$ cat config.mk
export PLATFORM = ihp-sg13g2
export DESIGN_NAME = imem_fetch_ctrl
export DESIGN_NICKNAME = d
export VERILOG_FILES = /design/src/rtl/fetch_pkg.sv /design/src/rtl/fetch_queue.sv /design/src/rtl/imem_fetch_ctrl.sv
export SDC_FILE = /design/constraint.sdc
export NUM_CORES = 1
export LEC_CHECK = 0
export BUFFER_PORTS_ARGS = -buffer_cell sg13g2_buf_2
export CAP_MARGIN = 20
export CORE_MARGIN = 20
export CORE_UTILIZATION = 40
export CTS_CLUSTER_SIZE = 8
export DETAILED_ROUTE_END_ITERATION = 10
export PLACE_DENSITY_LB_ADDON = 0.1
export SYNTH_ARGS = -nofsm -noshare
export SYNTH_HDL_FRONTEND = slang
export SYNTH_SLANG_ARGS = --single-unit
$ cat constraint.sdc
create_clock -name clk -period 1.8 [get_ports clk]
set_input_delay 0.09 -clock clk [delete_from_list [all_inputs] [get_ports clk]]
set_output_delay 0.09 -clock clk [all_outputs]
set_load 0.05 [all_outputs]
$ cat src/rtl/fetch_pkg.sv
// Shared types and constants for the instruction fetch sequencer.
package fetch_pkg;

  localparam int          INST_BYTES        = 4;
  localparam int          FETCH_XLEN        = 32;
  localparam logic [31:0] DEFAULT_IMEM_BASE = 32'h8000_0000;

  typedef enum logic [1:0] {
    RUN,
    HALT,
    FAULT
  } fetch_state_e;

  typedef struct packed {
    logic [FETCH_XLEN-1:0] pc;
    logic [31:0]           word;
  } fq_entry_t;

endpackage

$ cat src/rtl/fetch_queue.sv
// Small power-of-two FIFO holding fetched {pc, word} pairs for decode.
// The head reads as all zeros while the queue is empty.
module fetch_queue
  import fetch_pkg::*;
#(
  parameter int DEPTH = 2
) (
  input  logic                     clk,
  input  logic                     rst,
  input  logic                     flush,
  input  logic                     push,
  input  fq_entry_t                push_entry,
  input  logic                     pop,
  output fq_entry_t                head,
  output logic [$clog2(DEPTH):0]   count
);

  localparam int PTR_W = $clog2(DEPTH);
  localparam int CNT_W = PTR_W + 1;

  fq_entry_t           storage [DEPTH];
  logic [PTR_W-1:0]    rd_ptr;
  logic [PTR_W-1:0]    wr_ptr;

  // Pointer and occupancy bookkeeping; flush discards everything at once.
  always_ff @(posedge clk) begin
    if (rst || flush) begin
      rd_ptr <= '0;
      wr_ptr <= '0;
      count  <= '0;
    end else begin
      if (push) begin
        wr_ptr <= wr_ptr + PTR_W'(1);
      end
      if (pop) begin
        rd_ptr <= rd_ptr + PTR_W'(1);
      end
      case ({push, pop})
        2'b10:   count <= count + CNT_W'(1);
        2'b01:   count <= count - CNT_W'(1);
        default: count <= count;
      endcase
    end
  end

  // Entry storage needs no reset; validity is tracked by count.
  always_ff @(posedge clk) begin
    if (push && !rst && !flush) begin
      storage[wr_ptr] <= push_entry;
    end
  end

  // Present the oldest entry, or zeros when nothing is queued.
  always_comb begin
    head = '0;
    if (count != '0) begin
      head = storage[rd_ptr];
    end
  end

endmodule

$ cat src/rtl/imem_fetch_ctrl.sv
// Fetch sequencer: owns the fetch PC, reads the combinational instruction
// memory, buffers words in a small queue and hands them to decode.
module imem_fetch_ctrl
  import fetch_pkg::*;
#(
  parameter int              XLEN       = 32,
  parameter logic [XLEN-1:0] IMEM_BASE  = DEFAULT_IMEM_BASE,
  parameter int              IMEM_DEPTH = 3000,
  parameter int              FQ_DEPTH   = 2
) (
  input  logic            clk,
  input  logic            rst,
  output logic [XLEN-1:0] imem_addr,
  input  logic [31:0]     imem_rdata,
  input  logic            redirect_valid,
  input  logic [XLEN-1:0] redirect_pc,
  input  logic            halt,
  output logic            inst_valid,
  input  logic            inst_ready,
  output logic [31:0]     inst_word,
  output logic [XLEN-1:0] inst_pc,
  output logic            fault,
  output logic [XLEN-1:0] fault_pc
);

  localparam int CNT_W = $clog2(FQ_DEPTH) + 1;

  fetch_state_e     state;
  fetch_state_e     state_n;
  logic [XLEN-1:0]  fetch_pc;
  logic [XLEN-1:0]  fetch_pc_n;
  logic [XLEN-1:0]  fault_pc_n;

  logic [XLEN:0]    pc_ext;
  logic [XLEN:0]    base_ext;
  logic [XLEN:0]    limit_ext;
  logic             pc_ok;
  logic             enq;
  logic             deq;

  fq_entry_t        push_entry;
  fq_entry_t        head;
  logic [CNT_W-1:0] count;

  // Range and alignment check done one bit wider so the limit never wraps.
  always_comb begin
    pc_ext    = {1'b0, fetch_pc};
    base_ext  = {1'b0, IMEM_BASE};
    limit_ext = base_ext + (XLEN+1)'(INST_BYTES * IMEM_DEPTH);
    pc_ok     = (fetch_pc[1:0] == 2'b00) && (pc_ext >= base_ext) && (pc_ext < limit_ext);
  end

  assign imem_addr  = pc_ok ? fetch_pc : IMEM_BASE;
  assign inst_valid = (count != '0) && !redirect_valid;
  assign deq        = inst_valid && inst_ready;
  assign enq        = (state == RUN) && pc_ok && !halt && !redirect_valid &&
                      ((count < CNT_W'(FQ_DEPTH)) || deq);

  assign push_entry = '{pc: fetch_pc, word: imem_rdata};
  assign inst_word  = head.word;
  assign inst_pc    = head.pc;
  assign fault      = (state == FAULT);

  fetch_queue #(
    .DEPTH (FQ_DEPTH)
  ) u_fetch_queue (
    .clk        (clk),
    .rst        (rst),
    .flush      (redirect_valid),
    .push       (enq),
    .push_entry (push_entry),
    .pop        (deq),
    .head       (head),
    .count      (count)
  );

  // Controller state, fetch PC and captured fault address.
  always_ff @(posedge clk) begin
    if (rst) begin
      state    <= RUN;
      fetch_pc <= IMEM_BASE;
      fault_pc <= '0;
    end else begin
      state    <= state_n;
      fetch_pc <= fetch_pc_n;
      fault_pc <= fault_pc_n;
    end
  end

  // Next-state and PC update; a redirect overrides everything else.
  always_comb begin
    state_n    = state;
    fetch_pc_n = fetch_pc;
    fault_pc_n = fault_pc;
    if (redirect_valid) begin
      state_n    = RUN;
      fetch_pc_n = redirect_pc;
    end else begin
      case (state)
        RUN: begin
          if (halt) begin
            state_n = HALT;
          end else if (!pc_ok) begin
            state_n    = FAULT;
            fault_pc_n = fetch_pc;
          end else if (enq) begin
            fetch_pc_n = fetch_pc + XLEN'(INST_BYTES);
          end
        end
        HALT: begin
          if (!halt) begin
            state_n = RUN;
          end
        end
        FAULT: begin
          state_n = FAULT;
        end
        default: begin
          state_n = RUN;
        end
      endcase
    end
  end

endmodule

## Word level (Yosys, flattened, before mapping)

Memories as Yosys holds them, arrays and structs flattened. A register that Yosys moved wholly into a read port is not among the register bits.
Index checks and enable logic that the tools add are counted.

- Memories kept: 1
- Bits in latches: 0
- Memory bits (writable): 128
- Output and inout bits: 130
- ROM bits: 0
- Input port bits: 69
- Register bits: 70
- Logic and storage cells: 67

Memory list:

| name | depth | bits a word | rd ports | clocked after memory_dff | write ports | line | RTL |
|---|---|---|---|---|---|---|---|
| u_fetch_queue.storage | 2 | 64 | 1 | 1 | 1 | fetch_queue.sv:21 | `fq_entry_t storage [DEPTH];` |

- Shift operators: 0
- $add $sub $neg: 5
- Mux-type cells: 16
- Reductions and logical operators: 26
- Multiply operators: 0
- Divide/modulo/power cells: 0
- Bitwise operators: 3
- Magnitude comparators: 3
- Eq/ne operators: 7

Operators with widths:

| operator | number |
|---|---|
| $mux W32 | 6 |
| $mux W64 | 1 |
| $add A32 B3 Y32 const B | 1 |
| $ge A32 B32 Y1 const B | 1 |
| $lt A32 B32 Y1 const B | 1 |
| $logic_and A1 B1 Y1 | 10 |
| $reduce_bool A2 Y1 | 5 |
| $reduce_and A4 Y1 | 2 |
| $mux W2 | 3 |
| $pmux W2 S3 | 1 |
| $eq A2 B1 Y1 const B | 2 |
| $eq A2 B2 Y1 const B | 2 |
| $logic_not A2 Y1 | 2 |
| $mux W1 | 4 |
| $ne A2 B2 Y1 const B | 2 |
| $pmux W2 S2 | 1 |
| $logic_not A1 Y1 | 3 |
| $ne A3 B3 Y1 const B | 1 |
| $not A1 Y1 | 3 |
| $add A1 B1 Y1 const B | 2 |
| $add A2 B1 Y2 const B | 1 |
| $logic_or A1 B1 Y1 | 2 |
| $lt A2 B2 Y1 const B | 1 |
| $reduce_and A2 Y1 | 1 |
| other kinds (2) | 2 |

## Depth between registers and ports, before layout

Gate-level depths: netlist (run 1).

- Depth in word-level cells: 12
- Depth in mapped cells: 10
- Depth with buffers taken out: 6

## By module

From an unflattened synthesis (run 1), not the netlist that was laid out.

- Cells, all modules: 894
- Area total of the unflattened synthesis: 17,536.2 um2

Modules (own cells, without submodules):

| module | times used | area each (um2) | cells an instance |
|---|---|---|---|
| fetch_queue | 1 | 11,432.5 | 508 |
| imem_fetch_ctrl | 1 | 6,103.6 | 386 |

## Least setup slack after synthesis (run 1)

OpenSTA, ideal clock, no wires.

- Kind: flip-flop to flip-flop
- From: reg fetch_pc[11]
- To: mem u_fetch_queue.storage[1][34] (netlist name)
- Setup time: 122 ps
- Clock period less this slack: 1,366 ps
- Path buffers: 4
- Required time: 1,678 ps
- Path slack: 434 ps
- Data arrival time: 1,244 ps
- Stages on the path, launching flop included: 11
- Cell sequence: dfrbpq_1 buf_4 nor2b_1 and4_1 a21o_1 buf_4 nor2_2 nand3b_1 buf_4 buf_8 mux2_1

- Cells in the longest elaborated chain, start to end: 11
- Elaborated cells on any way between the ends: 12
- Classes of those cells: order compare: 2; mux: 2; reduce/logical: 8

RTL lines:

| what | line | RTL |
|---|---|---|
| start: declaration | imem_fetch_ctrl.sv:30 | `logic [XLEN-1:0] fetch_pc;` |
| start signal: assignment | imem_fetch_ctrl.sv:85 | `fetch_pc <= fetch_pc_n;` |
| $ge A32 B32 Y1 | imem_fetch_ctrl.sv:50 | `pc_ok = (fetch_pc[1:0] == 2'b00) && (pc_ext >= base_ext) && (pc_ext < limit_ext);` |
| $logic_and A1 B1 Y1 | imem_fetch_ctrl.sv:50 |  |
| $logic_and A1 B1 Y1 * | imem_fetch_ctrl.sv:50 |  |
| $logic_and A1 B1 Y1 * (4 in series) | imem_fetch_ctrl.sv:56 | `assign enq = (state == RUN) && pc_ok && !halt && !redirect_valid &&` |
| $logic_and A1 B1 Y1 * (2 in series) | fetch_queue.sv:48 | `if (push && !rst && !flush) begin` |
| $mux W1 * | fetch_queue.sv:48 |  |
| $mux W1 (implied by the code) * | fetch_queue.sv:49 | `storage[wr_ptr] <= push_entry;` |
| end: declaration | fetch_queue.sv:21 |  |

Mark *: on every way between the ends. The rest lies on a longest branch, timed or not.

## Worst setup path in the final report (run 1)

- From: reg fetch_pc[28]
- To: out imem_addr[9]

- Cells in the longest elaborated chain, start to end: 4
- Elaborated cells on any way between the ends: 5
- Classes of those cells: order compare: 2; mux: 1; reduce/logical: 2

RTL lines:

| what | line | RTL |
|---|---|---|
| $ge A32 B32 Y1 | imem_fetch_ctrl.sv:50 |  |
| $logic_and A1 B1 Y1 | imem_fetch_ctrl.sv:50 |  |
| $logic_and A1 B1 Y1 * | imem_fetch_ctrl.sv:50 |  |
| $mux W32 * | imem_fetch_ctrl.sv:53 | `assign imem_addr = pc_ok ? fetch_pc : IMEM_BASE;` |
| end: declaration | imem_fetch_ctrl.sv:13 | `output logic [XLEN-1:0] imem_addr,` |

Marks and branches as above.

==> out/metrics.yaml, run 1 <==
critical_path:
  timing.critical_path.mode_cell: "buf_8"
  r2r_end: "u_fetch_queue.storage[1][30]"
  crit_required_ns: 1.71
  max_stage_delay_ns: 0.20
  cp.arrival_ns: 1.61
  r2r_cells: 11
  path_class: "flip-flop to primary output"
  setup.worst_path.end_class: "primary output"
  path_buf_inv: 4
  start_kind: "flip-flop"
  crit_fanout: 8
  worstPathCellList: "nor4_2 > nand4_1 > buf_2 > or2_1 > buf_8 > nor2_2 > buf_8 > and2_1 > buf_8"
  r2r_start: "fetch_pc[28]"
  reg2reg_slack_ns: 0.16
  crit_family: "simple AND/OR/NAND/NOR gates"
  cp_slowest_cell: "dfrbpq_1"
global_routing:
  use_metal2: 0.185
  use_metal3: 0.130
  grt.total_usage: 0.0775
  overflow: 0
  metal4_usage: 0
  grt_max_degree: 17
  grt-busiest-layer: "Metal2"
  grt_pass1_wl_um: 53200
  grt_pass1_vias: 7965
  antenna_found_initial: 0
outcome:
  status: "finished, violations left"
  violations: "fanout limit"
yosys:
  syn_avg_cell_area_sq_um: 18.5
  synth-seq-area-share: 0.584
  synth.yosys.warnings: 1
  postSynthCellCount: 900
  yosys_register_bits: 199
  synth-xor-area-share: 0.00348
  syn_area_sq_mm: 0.0167
  synth_comb_area_leader: "simple AND/OR/NAND/NOR gates"
  yosys.cell_types.count: 33
  synthFlopType: "dfrbpq_1"
  synthMuxAreaShare: 0.0979
  synth-compound-area-share: 0.0823
  synth_simple_gate_area_frac: 0.174
clock_network:
  clockRootBuffer: "buf_8"
  cts.clk_slew.worst_paths_ns: 0.03
  cts_tree: "done"
  cts_max_level: 5
  numCtsBuffers: 49
  cts_num_sinks: 199
  cts_buffer_depth: 3
  clk_latency_ns: 0.38
worst_hold_path:
  hold_path.class: "input port to flip-flop"
  hold_depth: 4
  hp-start: "redirect_valid"
  whs_endpoint: "fetch_pc[0]"
timing:
  slew_headroom: 0.884
  max_freq_mhz: 587
  fin_crit_ns: 1.70
  holdWs_ns: 0.0795
  worstMarginPinSlew_ns: 0.291
  fin_setup_tns_ns: 0
  drv_fanout: 1
  fin_worst_skew_ns: 0.0225
  hold_viol: 0
  final_max_slew_viol_count: 0
  period_share: 0.947
  setup_viol: 0
  rsz0062_at_grt: "true"
placed_design:
  place_area_sq_mm: 0.0199
  gp_congestion: 0.527
  io_buffers: 178
  hpwl_um: 26400
detailed_routing:
  antenna_left: 0
  drt-initial-drc-count: 251
  remaining_drc_errors: 0
  wl_um: 34700
  wire_per_inst_um: 24.0
  vias: 7196
  viasPerCell: 4.97
  first_pass_iters: 4
floorplan:
  tap_cells: 0
  coreArea_sq_mm: 0.0409
  die-area_sq_mm: 0.0597
  fp-row-count: 53
  io_pins: 199
  die_width_um: 244
  start_util: 0.408
  die_h_um: 244
power_and_ir_drop:
  powerDensity_mw_per_mm2: 474
  fin_total_pwr_uw: 10800
  ir_drop_v: 0.00627
  p_leak_uw: 1.27
finish:
  fillCellCount: 2202
  fin_util: 0.559
  area.growth.synth_to_final_pct: 36.9
  nets: 1511
  antenna_cells: 0
  finalInstanceArea_sq_mm: 0.0228
  drive_gt1_frac: 0.184
job:
  drv_cap: 0
## sequential cells by signal, indices dropped and copies added (netlist names), named ones only
register and count:
fault_pc 32, fetch_pc 32, state 2, u_fetch_queue.count 2, u_fetch_queue.rd_ptr 1, u_fetch_queue.storage 128
u_fetch_queue.wr_ptr 1
## final cells by class
class / count / area, sq um / share of cell area
sequential: 199 / 9750 / 0.427
multi-input combinational: 589 / 6010 / 0.263
timing repair buffer: 363 / 3840 / 0.168
tie: 219 / 1590 / 0.0696
clock buffer: 49 / 1500 / 0.0658
inverter: 21 / 114 / 0.00500
clock inverter: 7 / 38.1 / 0.00167
## synth_stat cells (all sizes together) (2+ instances only)
cell type | count | area (sq um)
a21o | 2 | 25.4
or2 | 5 | 45.4
mux2 | 90 | 1630
nor2 | 18 | 138
nor3 | 11 | 99.8
nand2b | 74 | 671
nand2 | 157 | 1140
nand4 | 2 | 21.8
nor4 | 9 | 120
and3 | 3 | 38.1
nand3 | 6 | 54.4
nand3b | 3 | 38.1
inv | 21 | 114
buf | 89 | 836
nor2b | 24 | 218
o21ai | 26 | 236
a21oi | 115 | 1040
a22oi | 5 | 54.2
xnor2 | 3 | 43.5
dfrbpq | 199 | 9750
and2 | 32 | 290
## metal layers
metal | vias to the layer above | wire length (um)
Metal2 | 3173 | 18500
Metal3 | 48 | 16000
Metal5 | - | 0
Metal1 | 3975 | -
Metal4 | 0 | 212
## what timing repair did
item | CTS | global route
resized for setup | 14 | 19
endpoints found under the hold margin | 100 | 0
hold buffers | 70 | 0
setup buffers | 2 | 5
endpoints found under the setup margin | 18 | 57
pin swaps | 3 | 4
## worst max-delay path by stage
stage                      start                      endpoint  slack (ns)  cells after the start
global placement    fetch_pc[24]  u_fetch_queue.storage[1][21]        0.05                      8
finish              fetch_pc[28]                  imem_addr[9]         0.1                      9
floorplan           fetch_pc[11]  u_fetch_queue.storage[1][34]        0.43                     10
CTS                 fetch_pc[27]                  imem_addr[9]        0.02                      9
global route        fetch_pc[25]                  imem_addr[9]       -0.02                      9
detailed placement  fetch_pc[24]  u_fetch_queue.storage[1][30]       0.007                      8
## where the power goes
group	total (uW)	internal, uW	switching [uW]
sequential	6260	6200	61.1
clock	4010	2650	1360
combinational	567	258	309
## through the flow
stage	std cells	setup WS [ns]
final	1447	0.0956
after floorplan	1117	0.434
after global routing	1447	-0.0226
after global placement	1314	0.0464
after detailed placement	1314	0.00713
after CTS	1442	0.0199
## cell usage in the layout (no fill, tap or decap), types with 15 or more instances in the layout
master	n
nor2b_1	24
tiehi	200
and2_1	30
tielo	19
nand2b_1	74
dfrbpq_1	197
buf_16	16
buf_1	89
buf_8	44
inv_1	28
mux2_1	90
a21oi_1	115
o21ai_1	26
buf_2	186
nor2_1	15
nand2_1	156
dlygate4sd3_1	70
## tightest hold or removal path: cells and delay by family
family	cells	cell delay, ns
buffers and inverters	2	0.22
and+or+nand+nor	1	0.05
AOI/OAI and AO/OA	1	0.05
## cell families after synthesis
| group | after synthesis |
|---|---|
| buf+inv | 110 |
| xor+xnor | 4 |
| mux | 90 |
| other cells | 2 |
| flops | 199 |
| compound gates | 149 |
| simple gates | 346 |
No activity file was read; power rests on OpenSTA's default activity.
==> run 2: changes to the inputs <==
- CTS_BUF_LIST: unset -> sg13g2_buf_4
==> run 2 against run 1 <==
Against the previous run: the flow still finishes with violations (fanout limit); via count up 0.24%; sequential power hardly changed; register-to-register slack hardly changed; count of clock-buffer cells in the layout did not move; clock power down 48%; first-iteration DRC count fell by 0.80%; critical path type unchanged; largest power group unchanged.
==> out/metrics.yaml, run 2 (same netlist as run 1, synthesis figures left out) <==
finish:
  largest_register_ffs: 128  # unchanged
  drive_gt1_frac: 0.191  # +0.00760
  layout_commonest_cell: "tiehi"
  nets: 1511  # unchanged
  layout_common_cells: "tiehi (200), dfrbpq_1 (196), buf_2 (188)"
  area.growth.synth_to_final_pct: 32.7
  antenna_cells: 0  # unchanged
  fin_util: 0.542  # -0.0174
  largestRegisters: "u_fetch_queue.storage (128), fault_pc (32), fetch_pc (32)"
  top_register: "u_fetch_queue.storage"
  stdcell_count: 1447  # unchanged
  finalInstanceArea_sq_mm: 0.0221  # -3.1%
global_routing:
  grt_max_degree: 17  # unchanged
  antenna_found_initial: 0  # unchanged
  overflow: 0  # unchanged
  grt_pass1_vias: 8001  # +0.45%
  grt_pass1_wl_um: 53300  # about the same
  grt.total_usage: 0.0775  # unchanged
critical_path:
  cp_slowest_cell: "dfrbpq_1"
  crit_family: "simple AND/OR/NAND/NOR gates"
  r2r_start: "fetch_pc[1]"
  setup.worst_path.end_class: "primary output"
  max_stage_delay_ns: 0.21  # about the same
  path_depth: 9  # unchanged
  path_class: "flip-flop to primary output"
  worstPathCellList: "nor4_1 > nand4_1 > buf_2 > or2_1 > buf_8 > nor2_2 > buf_8 > and2_1 > buf_8"
  r2r_end: "fetch_pc[3]"
  path_buf_inv: 4  # unchanged
  start_kind: "flip-flop"
  r2r_cells: 10  # -1
  crit_required_ns: 1.71  # about the same
  crit_fanout: 8  # unchanged
  cp.arrival_ns: 1.64  # +0.03 ns
  reg2reg_slack_ns: 0.15  # about the same
  timing.critical_path.mode_cell: "buf_8"
floorplan:
  die_h_um: 244  # unchanged
  io_pins: 199  # unchanged
  coreArea_sq_mm: 0.0409  # unchanged
  tap_cells: 0  # unchanged
  fp-row-count: 53  # unchanged
  start_util: 0.408  # unchanged
  die_width_um: 244  # unchanged
  die-area_sq_mm: 0.0597  # unchanged
timing:
  rsz0062_at_grt: "true"
  max_freq_mhz: 579  # -1.3%
  fin_crit_ns: 1.73  # +0.0229 ns
  slew_headroom: 0.889  # +0.00501
  hold_viol: 0  # unchanged
  drv_fanout: 1  # unchanged
  layout_setup_ws_ns: 0.0727  # -0.0229 ns
  period_share: 0.960  # +0.0127
  fin_worst_skew_ns: 0.0112  # -0.0112 ns
  setup_viol: 0  # unchanged
  final_max_slew_viol_count: 0  # unchanged
  worstMarginPinSlew_ns: 0.279  # -0.0126 ns
  fin_setup_tns_ns: 0  # unchanged
clock_network:
  clk_latency_ns: 0.39  # about the same
  cts_max_level: 5  # unchanged
  cts.clk_slew.worst_paths_ns: 0.05  # +0.02 ns
  numCtsBuffers: 49  # unchanged
  cts_tree: "done"
  cts_buffer_depth: 3  # unchanged
  clockRootBuffer: "buf_4"
  cts_num_sinks: 199  # unchanged
power_and_ir_drop:
  powerDensity_mw_per_mm2: 401  # -15%
  p_leak_uw: 1.29  # +1.2%
  ir_drop_v: 0.00579  # -7.7%
worst_hold_path:
  hp-start: "redirect_valid"
  whs_endpoint: "fetch_pc[0]"
  hold_depth: 4  # unchanged
  hold_path.class: "input port to flip-flop"
detailed_routing:
  viasPerCell: 4.98  # +0.24%
  drt-initial-drc-count: 249  # -0.80%
  wire_per_inst_um: 24.0  # about the same
  antenna_left: 0  # unchanged
  wl_um: 34700  # about the same
  first_pass_iters: 5  # +1
  remaining_drc_errors: 0  # unchanged
  vias: 7213  # +0.24%
placed_design:
  dp.cells: 1314  # unchanged
  hpwl_um: 26400  # unchanged
  gp_congestion: 0.527  # unchanged
  io_buffers: 178  # unchanged
  place_area_sq_mm: 0.0199  # unchanged
  place_ws_ns: 0.00713  # unchanged
job:
  drv_cap: 0  # unchanged
outcome:
  status: "finished, violations left"
  violations: "fanout limit"
==> run 2: cell count changes in the layout (fill, tap and decap cells not counted), moves of 2 or more <==
| cell | change |
|---|---|
| buf_16 | -16 |
| nor2_2 | +3 |
| buf_2 | +2 |
| nor2_1 | -3 |
| buf_8 | -29 |
| buf_4 | +49 |
| buf_1 | -6 |
==> run 2: per-layer routing <==
| metal | global-route usage | part of all wire | vias to the layer above | routed length (um) |
|---|---|---|---|---|
| Metal5 | 0 | 0 | - | 0 |
| Metal4 | 0 | 0.0082 | 0 | 286 |
| Metal3 | 0.131 | 0.46 | 61 | 16100 |
| Metal2 | 0.185 | 0.53 | 3179 | 18300 |
| Metal1 | - | - | 3973 | - |
==> run 2: worst min-delay path, cell delays in order <==
cell	delay (ns)
buf_2	0.10
buf_1	0.12
nand2_1	0.05
a21oi_1	0.05
==> run 2: worst max-delay path by stage <==
stage                 start  slack [ns]                      endpoint
2_1_floorplan  fetch_pc[11]        0.43  u_fetch_queue.storage[1][34]
3_3_place_gp   fetch_pc[24]        0.05  u_fetch_queue.storage[1][21]
3_5_place_dp   fetch_pc[24]       0.007  u_fetch_queue.storage[1][30]
4_1_cts        fetch_pc[27]       0.006                  imem_addr[5]
5_1_grt        fetch_pc[27]       -0.11                 imem_addr[11]
6_report        fetch_pc[1]        0.07                 imem_addr[11]
==> run 2: repair_timing <==
action,CTS,global route
hold endpoints to repair,100,0
setup buffers,2,5
hold buffers,70,0
setup endpoints to repair,31,74
pin swaps,4,4
gates resized for setup,18,35
==> run 2: stage by stage <==
stage                     power [uW]  hold slack [ns]
after floorplan                 6620            0.186
after global placement          6770            0.256
after detailed placement        6770            0.254
after CTS                       8940           0.0291
after global routing            9180           0.0288
final                           8880           0.0472
==> run 2: cell type report <==
class	instances	area, sq um
fillers	2271	18700
flip-flops and latches	199	9750
multi-input cells	589	6020
repair buffers	363	3910
tie cells	219	1590
clock buffers	49	711
inverters	21	114
clock inverters	7	38.1
==> run 2: power breakdown <==
| part | switching, uW | internal [uW] |
|---|---|---|
| Clock | 1060 | 1010 |
| Combinational | 308 | 259 |
| Sequential | 61.2 | 6170 |
==> run 3: changes to the inputs <==
- SYNTH_HIERARCHICAL: unset -> 1
==> run 3 against run 2 <==
Against the previous run: the run still ends with fanout limit unresolved; critical path depth is 2 lower; cell count rose by 1.5%; area after synthesis grew 5.1%; count of clock-buffer cells in the layout unchanged; via count rose by 4.8%; critical path type unchanged; combinational power about the same; total power decreased by 0.86%; global-route usage grew 0.25 points; largest cell class unchanged; fmax grew 0.96%; hold slack improved by 0.0082 ns.
==> out/metrics.yaml, run 3 <==
finish:
  top_register: "u_fetch_queue/storage"
  finalInstanceArea_sq_mm: 0.0229  # +3.5%
  nets: 1531  # +1.3%
  drive_gt1_frac: 0.192  # +0.000668
  layout_common_cells: "tiehi (200), dfrbpq_1 (196), buf_2 (183)"
  area.growth.synth_to_final_pct: 30.6
  layout_commonest_cell: "tiehi"
  largestRegisters: "u_fetch_queue/storage (128), fault_pc (32), fetch_pc (32)"
  antenna_cells: 0  # unchanged
  largest_register_ffs: 128  # unchanged
detailed_routing:
  first_pass_iters: 4  # -1
  drt-initial-drc-count: 342  # +37%
  antenna_left: 0  # unchanged
  vias: 7558  # +4.8%
  wl_um: 37800  # +9.0%
  viasPerCell: 5.15  # +3.3%
  remaining_drc_errors: 0  # unchanged
  wire_per_inst_um: 25.8  # +7.5%
timing:
  hold_viol: 0  # unchanged
  worstMarginPinSlew_ns: 0.299  # +0.0206 ns
  fin_crit_ns: 1.71  # -0.0164 ns
  rsz0062_at_grt: "true"
  max_freq_mhz: 584  # +0.96%
  setup_viol: 0  # unchanged
  slew_headroom: 0.881  # -0.00822
  drv_fanout: 1  # unchanged
  fin_worst_skew_ns: 0.0103  # -0.000939 ns
  final_max_slew_viol_count: 0  # unchanged
  period_share: 0.951  # -0.00911
  holdWs_ns: 0.0554  # +0.00820 ns
clock_network:
  cts.clk_slew.worst_paths_ns: 0.05  # about the same
  clockRootBuffer: "buf_4"
  cts_buffer_depth: 3  # unchanged
  numCtsBuffers: 49  # unchanged
  cts_num_sinks: 199  # unchanged
  clk_latency_ns: 0.40  # about the same
  cts_tree: "done"
  cts_max_level: 5  # unchanged
global_routing:
  grt_pass1_wl_um: 57100  # +7.2%
  antenna_found_initial: 0  # unchanged
  overflow: 0  # unchanged
  grt_max_degree: 17  # unchanged
  grt.total_usage: 0.0800  # +0.00252
  grt_pass1_vias: 8233  # +2.9%
yosys:
  yosys_register_bits: 199  # unchanged
  synth_top_area_share: 0.556  # -0.0284
  postSynthCellCount: 894  # -0.67%
  synth-seq-area-share: 0.556  # -0.0284
  synthFlopType: "dfrbpq_1"
  yosys.cell_types.count: 32  # -3.0%
  synth.yosys.warnings: 4  # +3
  yosysTopAreaCell: "dfrbpq_1"
  syn_area_sq_mm: 0.0175  # +5.1%
  synth_area_leaders: "dfrbpq_1 (56%), mux2_1 (13%), a21oi_1 (6.5%)"
  yosysMostFrequentCell: "dfrbpq_1"
  syn_avg_cell_area_sq_um: 19.6  # +5.8%
  synth_common_cells: "dfrbpq_1 (199), mux2_1 (126), a21oi_1 (125)"
placed_design:
  place_area_sq_mm: 0.0208  # +4.4%
  hpwl_um: 29400  # +11%
  gp_congestion: 0.523  # -0.80%
  io_buffers: 178  # unchanged
floorplan:
  fp-row-count: 54  # +1.9%
  tap_cells: 0  # unchanged
  die_h_um: 249  # +2.1%
  die-area_sq_mm: 0.0622  # +4.3%
  die_width_um: 249  # +2.1%
  start_util: 0.411  # +0.00319
  coreArea_sq_mm: 0.0426  # +4.3%
  io_pins: 199  # unchanged
worst_hold_path:
  hold_path.class: "input port to flip-flop"
  hold_depth: 4  # unchanged
critical_path:
  path_class: "flip-flop to primary output"
  cp.arrival_ns: 1.62  # -0.02 ns
  setup.worst_path.end_class: "primary output"
  crit_fanout: 5  # -3
  r2r_cells: 8  # -2
  crit_required_ns: 1.71  # about the same
  start_kind: "flip-flop"
job:
  drv_cap: 0  # unchanged
outcome:
  status: "finished, violations left"
  violations: "fanout limit"
power_and_ir_drop:
  p_leak_uw: 1.36  # +5.3%
  ir_drop_v: 0.00806  # +39%
  powerDensity_mw_per_mm2: 384  # -4.2%
[run 3: changes by cell type in the layout (fill, tap and decap cells not counted), sizes merged, moves of 5 or more]
cell,delta
nor3,-5
nand2b,-8
o21ai,+15
inv,-15
a21oi,+10
nand2,-51
mux2,+40
and2,-12
a22oi,-5
nor2b,-21
nand3,+43
nor2,-5
buf,+26
[run 3: worst paths after layout]
kind | slack, ns | start | to
setup reg to reg | 0.14 | fetch_pc[9] | fault_pc[19]
hold reg to reg | 0.31 | fault_pc[4] | fault_pc[4]
hold / removal | 0.06 | inst_ready | u_fetch_queue/rd_ptr
setup / recovery | 0.09 | fetch_pc[27] | imem_addr[8]
[run 3: cell type report]
type / instances / area (sq um)
multi-input cells: 601 / 6660
repair buffers: 387 / 4130
clock inverters: 8 / 43.5
flip-flops and latches: 199 / 9750
clock buffers: 49 / 711
inverters: 5 / 27.2
fillers: 2395 / 19700
tie cells: 219 / 1590
[run 3: kinds of logic after synthesis]
logic type	Yosys count	share of synthesized area
flops	199	0.556
mux	130	0.135
buf+inv	91	0.0661
xor+xnor	5	0.00414
compound gates	168	0.0875
simple gates	298	0.150
other cells	3	0.00124
[run 3: metrics by stage]
step	power [uW]	TNS, ns	cells	utilization	setup WS (ns)
after floorplan	6540	-0.645	1110	-	-0.00720
after global placement	6710	0	1336	0.487	0.165
after detailed placement	6720	0	1336	0.487	0.118
after CTS	8850	0	1462	0.532	0.00157
after global routing	9110	-0.133	1468	0.538	-0.0341
final	8800	0	1468	0.538	0.0891
[run 3: per-layer routing]
metal	GRT usage	vias to the layer above	wire [um]
Metal3	0.135	53	17800
Metal1	-	4141	-
Metal2	0.191	3364	19500
Metal4	0.000494	0	557
Metal5	0	-	0
[run 3: timing repair]
item	CTS	global route
setup buffers	2	5
hold endpoints to repair	101	1
hold buffers	67	1
endpoints found under the setup margin	10	29
pin swaps	2	6
resized for setup	7	30
[run 3: worst max-delay path, stage by stage (launching register included)]
cell      delay (ns)
dfrbpq_2        0.20
nor4_2          0.15
nand4_1         0.13
buf_2           0.12
buf_2           0.09
or4_1           0.31
nor2_2          0.12
buf_8           0.11
[run 3: power breakdown]
| group | internal [uW] | switching [uW] |
|---|---|---|
| clock network | 1010 | 1040 |
| logic | 244 | 324 |
| registers | 6120 | 54.5 |
